<file path="src/rtl/ps2_kb_rx_fifo.sv">
// PS/2 keyboard receiver: oversampled clock/data, frame validation, E0/F0 prefix
// decoding and a first-word-fall-through queue of key events.
module ps2_kb_rx_fifo #(
   parameter int FIFO_DEPTH     = 8,
   parameter int FILTER_LEN     = 4,
   parameter int TIMEOUT_CYCLES = 100000
) (
   input  logic                          Clk,
   input  logic                          Rst_n,
   input  logic                          KB_Clk,
   input  logic                          KB_Data,
   input  logic                          Rd_En,
   output logic [7:0]                    Kb_Byte,
   output logic                          Kb_Break,
   output logic                          Kb_Ext,
   output logic                          Kb_Valid,
   output logic [$clog2(FIFO_DEPTH):0]   Fifo_Count,
   output logic                          Parity_Err,
   output logic                          Frame_Err,
   output logic                          Overflow
);

   localparam int PTR_W = $clog2(FIFO_DEPTH);
   localparam int CNT_W = PTR_W + 1;
   localparam int FLT_W = $clog2(FILTER_LEN + 1);
   localparam int TO_W  = $clog2(TIMEOUT_CYCLES + 1);

   typedef enum logic [1:0] {
      S_IDLE,
      S_DATA,
      S_PARITY,
      S_STOP
   } state_e;

   typedef struct packed {
      logic       ext;
      logic       brk;
      logic [7:0] code;
   } key_evt_t;

   // ------------------------------------------------------------------
   // Input synchronizers (idle PS/2 lines are high)
   // ------------------------------------------------------------------
   logic kbc_meta_q, kbc_sync_q;
   logic kbd_meta_q, kbd_sync_q;

   // NOTE: sequential state is always written with <= so every flop samples
   // the pre-edge value of its neighbours, independent of statement order.
   always_ff @(posedge Clk) begin
      if (!Rst_n) begin
         kbc_meta_q <= 1'b1;
         kbc_sync_q <= 1'b1;
         kbd_meta_q <= 1'b1;
         kbd_sync_q <= 1'b1;
      end else begin
         kbc_meta_q <= KB_Clk;
         kbc_sync_q <= kbc_meta_q;
         kbd_meta_q <= KB_Data;
         kbd_sync_q <= kbd_meta_q;
      end
   end

   // ------------------------------------------------------------------
   // KB_Clk glitch filter and falling-edge strobe
   // ------------------------------------------------------------------
   logic             kbc_filt_q, kbc_filt_d;
   logic [FLT_W-1:0] flt_cnt_q, flt_cnt_d;
   logic             fall;

   // NOTE: every signal driven here gets a default first, so no path through
   // the block leaves a value unassigned and no latch is inferred.
   always_comb begin
      kbc_filt_d = kbc_filt_q;
      flt_cnt_d  = '0;
      fall       = 1'b0;
      if (kbc_sync_q != kbc_filt_q) begin
         if (flt_cnt_q == FLT_W'(FILTER_LEN - 1)) begin
            kbc_filt_d = kbc_sync_q;
            fall       = kbc_filt_q;
         end else begin
            flt_cnt_d = flt_cnt_q + FLT_W'(1);
         end
      end
   end

   always_ff @(posedge Clk) begin
      if (!Rst_n) begin
         kbc_filt_q <= 1'b1;
         flt_cnt_q  <= '0;
      end else begin
         kbc_filt_q <= kbc_filt_d;
         flt_cnt_q  <= flt_cnt_d;
      end
   end

   // ------------------------------------------------------------------
   // Frame FSM
   // ------------------------------------------------------------------
   state_e          state_q, state_d;
   logic [2:0]      bit_idx_q, bit_idx_d;
   logic [7:0]      shift_q, shift_d;
   logic            parity_q, parity_d;
   logic [TO_W-1:0] to_cnt_q, to_cnt_d;
   logic            byte_ok_q, byte_ok_d;
   logic [7:0]      byte_q, byte_d;
   logic            parity_err_q, parity_err_d;
   logic            frame_err_q, frame_err_d;

   always_comb begin
      state_d      = state_q;
      bit_idx_d    = bit_idx_q;
      shift_d      = shift_q;
      parity_d     = parity_q;
      to_cnt_d     = to_cnt_q;
      byte_ok_d    = 1'b0;
      byte_d       = byte_q;
      parity_err_d = 1'b0;
      frame_err_d  = 1'b0;

      if (fall || state_q == S_IDLE) begin
         to_cnt_d = '0;
      end else begin
         to_cnt_d = to_cnt_q + TO_W'(1);
      end

      case (state_q)
         S_IDLE: begin
            if (fall && !kbd_sync_q) begin
               state_d   = S_DATA;
               bit_idx_d = 3'd0;
            end
         end
         S_DATA: begin
            if (fall) begin
               shift_d   = {kbd_sync_q, shift_q[7:1]};
               bit_idx_d = bit_idx_q + 3'd1;
               if (bit_idx_q == 3'd7) begin
                  state_d = S_PARITY;
               end
            end
         end
         S_PARITY: begin
            if (fall) begin
               parity_d = kbd_sync_q;
               state_d  = S_STOP;
            end
         end
         S_STOP: begin
            if (fall) begin
               state_d = S_IDLE;
               if (!kbd_sync_q) begin
                  frame_err_d = 1'b1;
               end else if (^{shift_q, parity_q} != 1'b1) begin
                  parity_err_d = 1'b1;
               end else begin
                  byte_ok_d = 1'b1;
                  byte_d    = shift_q;
               end
            end
         end
         default: state_d = S_IDLE;
      endcase

      // A device that stops clocking mid-frame must not wedge the receiver.
      if (state_q != S_IDLE && !fall && to_cnt_q == TO_W'(TIMEOUT_CYCLES - 1)) begin
         state_d     = S_IDLE;
         frame_err_d = 1'b1;
         to_cnt_d    = '0;
      end
   end

   always_ff @(posedge Clk) begin
      if (!Rst_n) begin
         state_q      <= S_IDLE;
         bit_idx_q    <= 3'd0;
         shift_q      <= 8'h00;
         parity_q     <= 1'b0;
         to_cnt_q     <= '0;
         byte_ok_q    <= 1'b0;
         byte_q       <= 8'h00;
         parity_err_q <= 1'b0;
         frame_err_q  <= 1'b0;
      end else begin
         state_q      <= state_d;
         bit_idx_q    <= bit_idx_d;
         shift_q      <= shift_d;
         parity_q     <= parity_d;
         to_cnt_q     <= to_cnt_d;
         byte_ok_q    <= byte_ok_d;
         byte_q       <= byte_d;
         parity_err_q <= parity_err_d;
         frame_err_q  <= frame_err_d;
      end
   end

   // ------------------------------------------------------------------
   // Prefix decoder
   // ------------------------------------------------------------------
   logic     ext_pend_q, ext_pend_d;
   logic     brk_pend_q, brk_pend_d;
   logic     push;
   key_evt_t push_evt;

   always_comb begin
      ext_pend_d = ext_pend_q;
      brk_pend_d = brk_pend_q;
      push       = 1'b0;
      push_evt   = '{ext: ext_pend_q, brk: brk_pend_q, code: byte_q};
      if (parity_err_q || frame_err_q) begin
         ext_pend_d = 1'b0;
         brk_pend_d = 1'b0;
      end else if (byte_ok_q) begin
         case (byte_q)
            8'hE0:   ext_pend_d = 1'b1;
            8'hF0:   brk_pend_d = 1'b1;
            default: begin
               push       = 1'b1;
               ext_pend_d = 1'b0;
               brk_pend_d = 1'b0;
            end
         endcase
      end
   end

   always_ff @(posedge Clk) begin
      if (!Rst_n) begin
         ext_pend_q <= 1'b0;
         brk_pend_q <= 1'b0;
      end else begin
         ext_pend_q <= ext_pend_d;
         brk_pend_q <= brk_pend_d;
      end
   end

   // ------------------------------------------------------------------
   // Event FIFO (first-word-fall-through)
   // ------------------------------------------------------------------
   key_evt_t         mem_q [FIFO_DEPTH];
   logic [PTR_W-1:0] wr_ptr_q, wr_ptr_d;
   logic [PTR_W-1:0] rd_ptr_q, rd_ptr_d;
   logic [CNT_W-1:0] count_q, count_d;
   logic             overflow_q, overflow_d;
   logic             pop, full, do_push;
   key_evt_t         head;

   assign pop     = Rd_En && (count_q != '0);
   assign full    = (count_q == CNT_W'(FIFO_DEPTH));
   assign do_push = push && (!full || pop);

   always_comb begin
      wr_ptr_d   = do_push ? wr_ptr_q + PTR_W'(1) : wr_ptr_q;
      rd_ptr_d   = pop ? rd_ptr_q + PTR_W'(1) : rd_ptr_q;
      count_d    = count_q;
      overflow_d = push && full && !pop;
      if (do_push && !pop) begin
         count_d = count_q + CNT_W'(1);
      end else if (pop && !do_push) begin
         count_d = count_q - CNT_W'(1);
      end
   end

   always_ff @(posedge Clk) begin
      if (!Rst_n) begin
         wr_ptr_q   <= '0;
         rd_ptr_q   <= '0;
         count_q    <= '0;
         overflow_q <= 1'b0;
      end else begin
         wr_ptr_q   <= wr_ptr_d;
         rd_ptr_q   <= rd_ptr_d;
         count_q    <= count_d;
         overflow_q <= overflow_d;
      end
   end

   // NOTE: storage is deliberately left out of reset; the count/pointers
   // define what is valid and the outputs are gated by Kb_Valid.
   always_ff @(posedge Clk) begin
      if (do_push) begin
         mem_q[wr_ptr_q] <= push_evt;
      end
   end

   assign head       = mem_q[rd_ptr_q];
   assign Kb_Valid   = (count_q != '0);
   assign Kb_Byte    = Kb_Valid ? head.code : 8'h00;
   assign Kb_Break   = Kb_Valid & head.brk;
   assign Kb_Ext     = Kb_Valid & head.ext;
   assign Fifo_Count = count_q;
   assign Parity_Err = parity_err_q;
   assign Frame_Err  = frame_err_q;
   assign Overflow   = overflow_q;

endmodule
</file>
<file path="config.mk">
export PLATFORM = asap7
export DESIGN_NAME = ps2_kb_rx_fifo
export DESIGN_NICKNAME = d
export VERILOG_FILES = /design/src/rtl/ps2_kb_rx_fifo.sv
export SDC_FILE = /design/constraint.sdc
export NUM_CORES = 1
export LEC_CHECK = 0
export BUFFER_PORTS_ARGS = -buffer_cell BUFx2_ASAP7_75t_R
export CAP_MARGIN = 20
export CORE_ASPECT_RATIO = 1.4
export CORE_MARGIN = 0.75
export CORE_UTILIZATION = 36
export CORNER = BC
export DETAILED_ROUTE_END_ITERATION = 16
export GPL_TIMING_DRIVEN = 1
export PLACE_DENSITY = 0.63
export SLEW_MARGIN = 40
export SYNTH_ARGS = -nofsm -noshare
export SYNTH_HDL_FRONTEND = slang
export SYNTH_SLANG_ARGS = --single-unit
</file>
<file path="constraint.sdc">
# times in ps, capacitances in fF
create_clock -name Clk -period 480 [get_ports Clk]
set_input_delay 96 -clock Clk [delete_from_list [all_inputs] [get_ports Clk]]
set_output_delay 96 -clock Clk [all_outputs]
set_load 0.5 [all_outputs]
</file>
==> reports/summary.txt, run 1 <==
Status: completed
Via count: 6,053
Final setup violation count: 0
Layout Nets: 768
WS Path Type: register to output port
Crit-path cells: BUFx3 > NAND2x1 > OA211x2 > OR3x1 > OA211x2 > BUFx2
Most frequent cells after synthesis: DFFHQNx1, NAND2x1, INVx1
Crit end category: output port
Syn nets: 770
First-pass GRT wire length: 2.81 mm
DR iter-0 viols: 145
PwrDens: 11,800 nW/um2
Max_slew headroom: 0.590
Sequential fraction of the synthesis area: 0.431
RD Place Congestion: 0.543
ANT nets after route: 0
FMAX: 2.59 GHz
WP data arrival: 291 ps
Share of post-route cells with drive strength above 1: 0.324
Slowest CP cell: DFFHQNx1
Post-DP HPWL: 1.27 mm
Worst skew pair latency: 63 ps
Asr flop ratio synth: 0
Post-route core utilization: 0.395
Yosys reg bits: 146
WL M2: 697 um
Cell Area, Synth: 98.8 um2
Root Driver: BUFx4
Largest stage delay on the critical path: 84 ps
Hold-fix buffers at CTS: 0
Number of global-route vias before repair: 5,810
H-tree Lvls: 4
RSZ-0062 raised after global routing: false
Max IR drop VDD: 3190 uV
Yosys warnings: 1
FF-to-FF setup slack: 204 ps
Fin crit period: 387 ps
Vert. Die Dim: 21.1 um
Top_reg_cell synth: DFFHQNx1
CP max FO: 21
Clock Tree Buf Depth: 2
Largest net degree at the start of global routing: 48
Post_cts resized: 0
Row count: 72
DR WL M3: 923 um
Post-CTS setup buffer count: 0
Post-Route WL: 1.72 mm
Antenna diodes: 0
Setup_tns: 0 ps
Initial core utilization: 0.363
Dominant cell type by area after synthesis: DFFHQNx1
DR WL M4: 75 um
Grt ovf: 0
Clock Pin Slew Worst Setup and Hold Paths: 14 ps
CTS Buf Count: 17
CP Data Required Time: 384 ps
Leakage power: 75.6 nW
CTS tree: done
I/O pin cnt: 23
CTS Sinks: 146
# port buffers: 22
Max-slew violations: 0
Via density: 6.59
Worst Max-Slew Pin Slew: 131 ps
Count leader, synth: DFFHQNx1
Core footprint: 272 um2
Die area: 327 um2
Drt wl/cell: 1.87 um
Avg Inst Size Synth: 0.129 um2
Layout Skew: 4.81 ps
# DRC: 0
Hold Path Class: register to register
Top-area cell type share of the netlist area: 0.431
Final period util: 0.806
Die Wd: 15.5 um
Max-cap violation count: 0
Drt first pass iters: 3
Ranking of synthesized cells by area: DFFHQNx1, NAND2x1, OA211x2, AOI21x1, AND2x2
Gr usage total: 0.0665
Area grow syn2layout: 8.65%
Startpoint types: register
Fin. Hold Viols: 0
Mapped Cells: 764
Distinct cells, synth: 31
Cell mode on critical path: OA211x2
## flip-flops by register name, indices dropped and copies added (netlist names), named ones only
signal,count
mem_q,80
Overflow,1
Frame_Err,1
kbd_sync_q,1
flt_cnt_q,3
byte_ok_q,1
bit_idx_q,3
kbc_meta_q,1
Parity_Err,1
brk_pend_q,1
ext_pend_q,1
kbd_meta_q,1
Fifo_Count,4
state_q,2
kbc_filt_q,1
wr_ptr_q,3
parity_q,1
kbc_sync_q,1
to_cnt_q,17
shift_q,8
rd_ptr_q,3
byte_q,8
## power breakdown
group          internal, W  leakage, nW  switching [W]
combinational     0.000135         49.2       0.000117
clock             0.000314         5.48       0.000195
sequential        0.000479         20.9      0.0000242
## final timing paths
path         startpoint     endpoint  cells after the start
max            register   Kb_Byte[5]                      6
min          kbc_meta_q   kbc_sync_q                      1
max reg2reg   byte_q[0]  mem_q[0][3]                      5
min reg2reg  kbc_meta_q   kbc_sync_q                      1
## logic make-up (layout without fill, tap and decap cells)
logic type / after synthesis / after routing / share of synthesized area
AO/OA/AOI/OAI: 192 / 192 / 0.213
XOR/XNOR: 19 / 19 / 0.0310
AND/OR/NAND/NOR: 272 / 272 / 0.250
buffers and inverters: 134 / 145 / 0.0738
flip-flops: 146 / 146 / 0.431
adder cells (fa/ha/maj): 1 / 1 / 0.00207
## critical path: cells and delay by family (launching register included)
family                 cells  cell delay, ps
DFF                        1              84
AOI/OAI and AO/OA          2              53
buffers and inverters      2              55
and+or+nand+nor            2              29
## stage by stage
step | worst slack (ps) | cell area, um2 | std cells | total power [W] | hold slack, ps
2_1_floorplan | 208 | 98.8 | 764 | 0.000725 | 30.4
3_3_place_gp | 164 | 101 | 887 | 0.000772 | 30.6
3_5_place_dp | 162 | 101 | 887 | 0.000773 | 30.6
4_1_cts | 91.7 | 107 | 919 | 0.00127 | 30.7
5_1_grt | 80.6 | 107 | 919 | 0.00130 | 31.1
6_report | 93.3 | 107 | 919 | 0.00127 | 30.5
## layer usage
layer,share of wire,GRT usage,vias up
M5,0.015,0.0167,0
M2,0.40,0.142,3331
M6,0,0,0
M1,-,-,2542
M4,0.044,0.0182,27
M7,0,0,-
M3,0.54,0.144,153
## cell usage in the layout (no fill, tap or decap), drive strengths merged
cell type and count:
OR3 32, OAI22 2, AND5 6, OAI21 10, AND2 60, BUF 49, NAND3 3, AOI21 47
OR2 11, AOI211 1, XOR2 6, DFFHQN 146, FA 1, OA21 42, OA211 59, NOR2 16
OR4 4, AO21 31, AND4 8, AND3 40, INV 96, NAND2 89, XNOR2 13, OR5 3
## final cells by class
type	instances	area [um2]
Sequential cell	146	42.6
Clock inverter	8	0.685
Clock buffer	24	5.18
Fill cell	1287	165
Inverter	88	3.85
Tap cell	144	4.20
Timing Repair Buffer	25	1.92
Multi-Input combinational cell	484	48.9
Power figures use the tool's default switching activity.
==> inputs of run 2 (changes only) <==
Clock period 480 ps to 370 ps, I/O delays scaled along.
==> run 2 against run 1 <==
Core utilization is 0.40 points higher. Critical path depth is the same. Die area is the same. Sequential share of layout area decreased by 0.40 points. Critical endpoint is now Kb_Byte[3]. Combinational power grew 34%.
==> reports/summary.txt, run 2 (same netlist as run 1, synthesis figures left out) <==
Status: completed
FMAX: 2.95 GHz
RR Endpoint: Fifo_Count[2]
H-tree Lvls: 4 (unchanged)
Cell mode on critical path: OA211x2
CTS Sinks: 146 (unchanged)
Hold Path Class: input pin to register
Row count: 72 (unchanged)
Antenna diodes: 0 (unchanged)
Pwr Total: 0.00166 W (+31%)
Number of global-route vias before repair: 5,556 (-4.4%)
Max IR drop VDD: 3590 uV (+13%)
Area grow syn2layout: 9.76%
Post-DP HPWL: 1.22 mm (-4.1%)
Final period util: 0.917
FF-to-FF setup slack: 99 ps (-105 ps)
Gr usage total: 0.0631 (-0.00342)
Vert. Die Dim: 21.1 um (unchanged)
Regs by FF count: mem_q (80), to_cnt_q (17)
Slowest CP cell: DFFHQNx1
Core footprint: 272 um2 (unchanged)
Drt wl/cell: 1.79 um (-4.2%)
RSZ-0062 raised after global routing: false
CP Capture Point: Kb_Byte[3]
Clock Pin Slew Worst Setup and Hold Paths: 14 ps (about the same)
# DRC: 0 (unchanged)
Post-Route WL: 1.65 mm (-4.1%)
Drt first pass iters: 4 (+1)
Clock Tree Buf Depth: 2 (unchanged)
# port buffers: 22 (unchanged)
Post_cts resized: 0 (unchanged)
Reg-to-Reg Start: byte_q[0]
Most frequent cells in the layout: DFFHQNx1, NAND2x1, INVx1
CP Depth: 6 (unchanged)
CTS Buf Count: 17 (unchanged)
Startpoint types: register
WS Path Type: register to output port
CP Data Required Time: 296 ps (-88 ps)
Worst skew pair latency: 64 ps (about the same)
Top delay family on crit path: compound AO/OA/AOI/OAI gates
Fin crit period: 339 ps
RD Place Congestion: 0.535 (-1.6%)
Most common cell after layout, fill and taps aside: DFFHQNx1
WP data arrival: 265 ps (-25 ps)
Initial core utilization: 0.363 (unchanged)
Crit end category: output port
Share of post-route cells with drive strength above 1: 0.325 (+0.000871)
Leakage power: 75.9 nW (+0.33%)
Largest stage delay on the critical path: 45 ps (-39 ps)
Via count: 5,928 (-2.1%)
Via density: 6.44 (-2.2%)
WP buf/inv: 2 (unchanged)
Top reg by flops: mem_q
Post-CTS setup buffer count: 0 (unchanged)
Max_slew headroom: 0.611 (+0.0213)
Max-slew violations: 0 (unchanged)
First-pass GRT wire length: 2.67 mm (-4.9%)
PwrDens: 15,300 nW/um2 (+30%)
Root Driver: BUFx4
Largest register FFs: 80 (unchanged)
Largest net degree at the start of global routing: 47 (-2.1%)
ANT nets after route: 0 (unchanged)
CP max FO: 40 (+90%)
DR iter-0 viols: 135 (-6.9%)
Layout Nets: 769 (+0.13%)
Fin. Hold Viols: 0 (unchanged)
Die Wd: 15.5 um (unchanged)
I/O pin cnt: 23 (unchanged)
Final setup violation count: 0 (unchanged)
Filler instances: 1,335 (+3.7%)
Layout Skew: 4.47 ps (-0.339 ps)
Die area: 327 um2 (unchanged)
Worst Max-Slew Pin Slew: 124 ps (-6.81 ps)
Hold-fix buffers at CTS: 0 (unchanged)
Max-cap violation count: 0 (unchanged)
Reg2Reg Depth: 9 (+4)
Crit-path cells: BUFx3 > NAND2x1 > OA211x2 > OR3x1 > OA211x2 > BUFx2
Grt ovf: 0 (unchanged)
Setup_tns: 0 ps (unchanged)
CTS tree: done
## run 2: final cells by class
class | count | area, um2 | area share
flip-flops and latches | 146 | 42.6 | 0.393
multi-input cells | 484 | 48.9 | 0.451
clock inverters | 11 | 2.07 | 0.0191
inverters | 88 | 3.85 | 0.0355
repair buffers | 26 | 2.01 | 0.0186
well taps | 144 | 4.20 | 0.0387
clock buffers | 21 | 4.80 | 0.0442
## run 2: metrics by stage
stage | util | area [um2] | setup slack [ps] | std cells | hold WS (ps)
2_1_floorplan | - | 98.8 | 117 | 764 | 30.4
3_3_place_gp | 0.373 | 102 | 96.1 | 888 | 30.6
3_5_place_dp | 0.373 | 102 | 95.9 | 888 | 30.7
4_1_cts | 0.399 | 108 | 29.4 | 920 | 22.0
5_1_grt | 0.399 | 108 | 19.9 | 920 | 20.5
6_report | 0.399 | 108 | 30.6 | 920 | 24.8
## run 2: worst min path at each step
| stage | from | to | cells after the start |
|---|---|---|---|
| 2_1_floorplan | kbc_meta_q | kbc_sync_q | 1 |
| 3_3_place_gp | kbc_meta_q | kbc_sync_q | 1 |
| 3_5_place_dp | kbc_meta_q | kbc_sync_q | 1 |
| 4_1_cts | KB_Data | kbd_meta_q | 2 |
| 5_1_grt | KB_Clk | kbc_meta_q | 2 |
| 6_report | KB_Data | kbd_meta_q | 2 |
## run 2: metal layers
layer  routed length, um  GRT usage
M2                   678      0.134
M3                   878      0.136
M7                     0          0
M4                    67     0.0176
M5                    26     0.0174
M6                     0          0
## run 2: where the power goes
group	leakage [nW]	total, W	switching [W]	internal, W
logic	49.3	0.000340	0.000164	0.000175
registers	20.9	0.000640	0.0000190	0.000621
clock network	5.67	0.000676	0.000280	0.000395
==> inputs of run 3 (changes only) <==
Settings changed: CELL_PAD_IN_SITES_DETAIL_PLACEMENT from default to 2, CELL_PAD_IN_SITES_GLOBAL_PLACEMENT from default to 2, PLACE_DENSITY 0.63 to 0.82, REMOVE_ABC_BUFFERS from default to 1, TNS_END_PERCENT from default to 50.
==> run 3 against run 2 <==
Non-clock buffer count increased by 5. Critical endpoint is now Kb_Byte[4]. Clock power decreased by 3%. Sequential power increased by 2%. Worst hold slack got worse by 0.093 ps.
==> reports/summary.txt, run 3 (same netlist as run 1, synthesis figures left out) <==
Post-route cell area: 108 um2 (-0.54%)
Startpoint types: register
Largest net degree at the start of global routing: 31 (-34%)
Max-slew violations: 0 (unchanged)
H-tree Lvls: 4 (unchanged)
Hold Path Class: input pin to register
RSZ-0062 raised after global routing: false
Crit end category: output port
Clock Pin Slew Worst Setup and Hold Paths: 13 ps (about the same)
Slowest CP cell: DFFHQNx1
PwrDens: 15,300 nW/um2 (+0.36%)
CTS tree: done
Max-cap violation count: 0 (unchanged)
WP data arrival: 280 ps (+14 ps)
Top reg by flops: mem_q
Post-DP HPWL: 1.42 mm (+16%)
Post-route core utilization: 0.397 (-0.00215)
Core footprint: 272 um2 (unchanged)
Via density: 6.69 (+3.9%)
Most common cell after layout, fill and taps aside: DFFHQNx1
DR iter-0 viols: 139 (+3.0%)
Layout Nets: 774 (+0.65%)
Worst skew pair latency: 65 ps (about the same)
Final hold slack: 24.7 ps (-0.0929 ps)
CP max FO: 17 (-57%)
DR WL M4: 56 um (-16%)
WS Path Type: register to output port
Initial core utilization: 0.363 (unchanged)
Drt wl/cell: 2.05 um (+14%)
Post-Route WL: 1.90 mm (+15%)
Root Driver: BUFx4
FMAX: 2.83 GHz (-4.0%)
DP Area: 102 um2 (+0.43%)
Drt first pass iters: 4 (unchanged)
Final setup violation count: 0 (unchanged)
Antenna diodes: 0 (unchanged)
Area grow syn2layout: 9.17%
Leakage power: 76.4 nW (+0.65%)
I/O pin cnt: 23 (unchanged)
Fin crit period: 354 ps (+14.1 ps)
Largest stage delay on the critical path: 79 ps (+33 ps)
Gr usage total: 0.0730 (+0.00988)
Row count: 72 (unchanged)
Grt ovf: 0 (unchanged)
Top delay family on crit path: compound AO/OA/AOI/OAI gates
WP buf/inv: 2 (unchanged)
RD Place Congestion: 0.548 (+2.6%)
Vert. Die Dim: 21.1 um (unchanged)
Via count: 6,190 (+4.4%)
Pwr Total: 0.00165 W (-0.18%)
Largest register FFs: 80 (unchanged)
Crit-path cells: INVx1 > OA211x2 > AO21x1 > OA211x2 > BUFx2
Clock Tree Buf Depth: 2 (unchanged)
Worst Max-Slew Pin Slew: 137 ps (+12.8 ps)
DR WL M3: 1.08 mm (+23%)
Cell mode on critical path: OA211x2
Die area: 327 um2 (unchanged)
Layout Skew: 5.84 ps (+1.37 ps)
# port buffers: 22 (unchanged)
Final period util: 0.956 (+0.0382)
Status: completed
Share of post-route cells with drive strength above 1: 0.330 (+0.00560)
Fin. Hold Viols: 0 (unchanged)
Regs by FF count: mem_q (80), to_cnt_q (17)
Max IR drop VDD: 4090 uV (+14%)
CTS Sinks: 146 (unchanged)
WL M2: 733 um (+8.1%)
Number of global-route vias before repair: 6,403 (+15%)
Most frequent cells in the layout: DFFHQNx1, NAND2x1, INVx1
Die Wd: 15.5 um (unchanged)
ANT nets after route: 0 (unchanged)
First-pass GRT wire length: 3.10 mm (+16%)
CP Data Required Time: 296 ps (about the same)
Max_slew headroom: 0.571 (-0.0400)
CTS Buf Count: 17 (unchanged)
# DRC: 0 (unchanged)
Setup_tns: 0 ps (unchanged)
run 3: cell count changes in the layout (fill, tap and decap cells not counted):
cell and change:
BUFx12 +3, BUFx2 +1, BUFx24 -1, BUFx3 +5, CKINVDCx5p33 -2, CKINVDCx6p67 -2, DFFHQNx1 -1, DFFHQNx2 +1
INVx3 +4, INVx5 -2, INVx6 -1
run 3: worst paths after layout:
kind	start	to	slack (ps)	cells after the start
min reg2reg	kbc_meta_q	kbc_sync_q	29	1
max	register	Kb_Byte[4]	16	5
min	KB_Data	kbd_meta_q	25	2
max reg2reg	byte_q[7]	Fifo_Count[2]	107	9
run 3: cell type report:
type	instances	area, um2
Fill cell	1575	164
Multi-Input combinational cell	484	48.9
Sequential cell	146	42.6
Clock buffer	24	5.13
Tap cell	144	4.20
Inverter	88	3.85
Timing Repair Buffer	31	2.45
Clock inverter	8	0.700
run 3: worst register-to-register path, delay by kind of cell (launching register included):
family	cells	stage delay [ps]
simple gates	4	97
flops	1	54
buf+inv	2	37
fa+ha+maj	1	29
xor+xnor	1	23
compound gates	1	12
run 3: where the power goes:
part           leakage [nW]  switching (W)  total [W]  internal, W
sequential             21.0      0.0000312   0.000653     0.000622
clock                  5.46       0.000254   0.000658     0.000404
combinational          49.9       0.000157   0.000341     0.000185
run 3: timing repair:
item | CTS | global route
gates resized for setup | 1 | 0
setup buffers | 0 | 0
hold buffers | 0 | 0
endpoints found under the setup margin | 8 | 0
run 3: layer usage:
| layer | part of all wire | up-vias | GRT usage |
|---|---|---|---|
| M4 | 0.030 | 33 | 0.0185 |
| M3 | 0.57 | 121 | 0.171 |
| M2 | 0.39 | 3483 | 0.144 |
| M5 | 0.015 | 0 | 0.0167 |
| M7 | 0 | - | 0 |
| M1 | - | 2553 | - |
| M6 | 0 | 0 | 0 |
run 3: stage by stage:
stage | instances | setup slack [ps]
finish | 925 | 16.5
floorplan | 718 | 19.9
CTS | 925 | 11.3
global placement | 893 | 57.5
detailed placement | 893 | 55.5
global route | 925 | 2.02
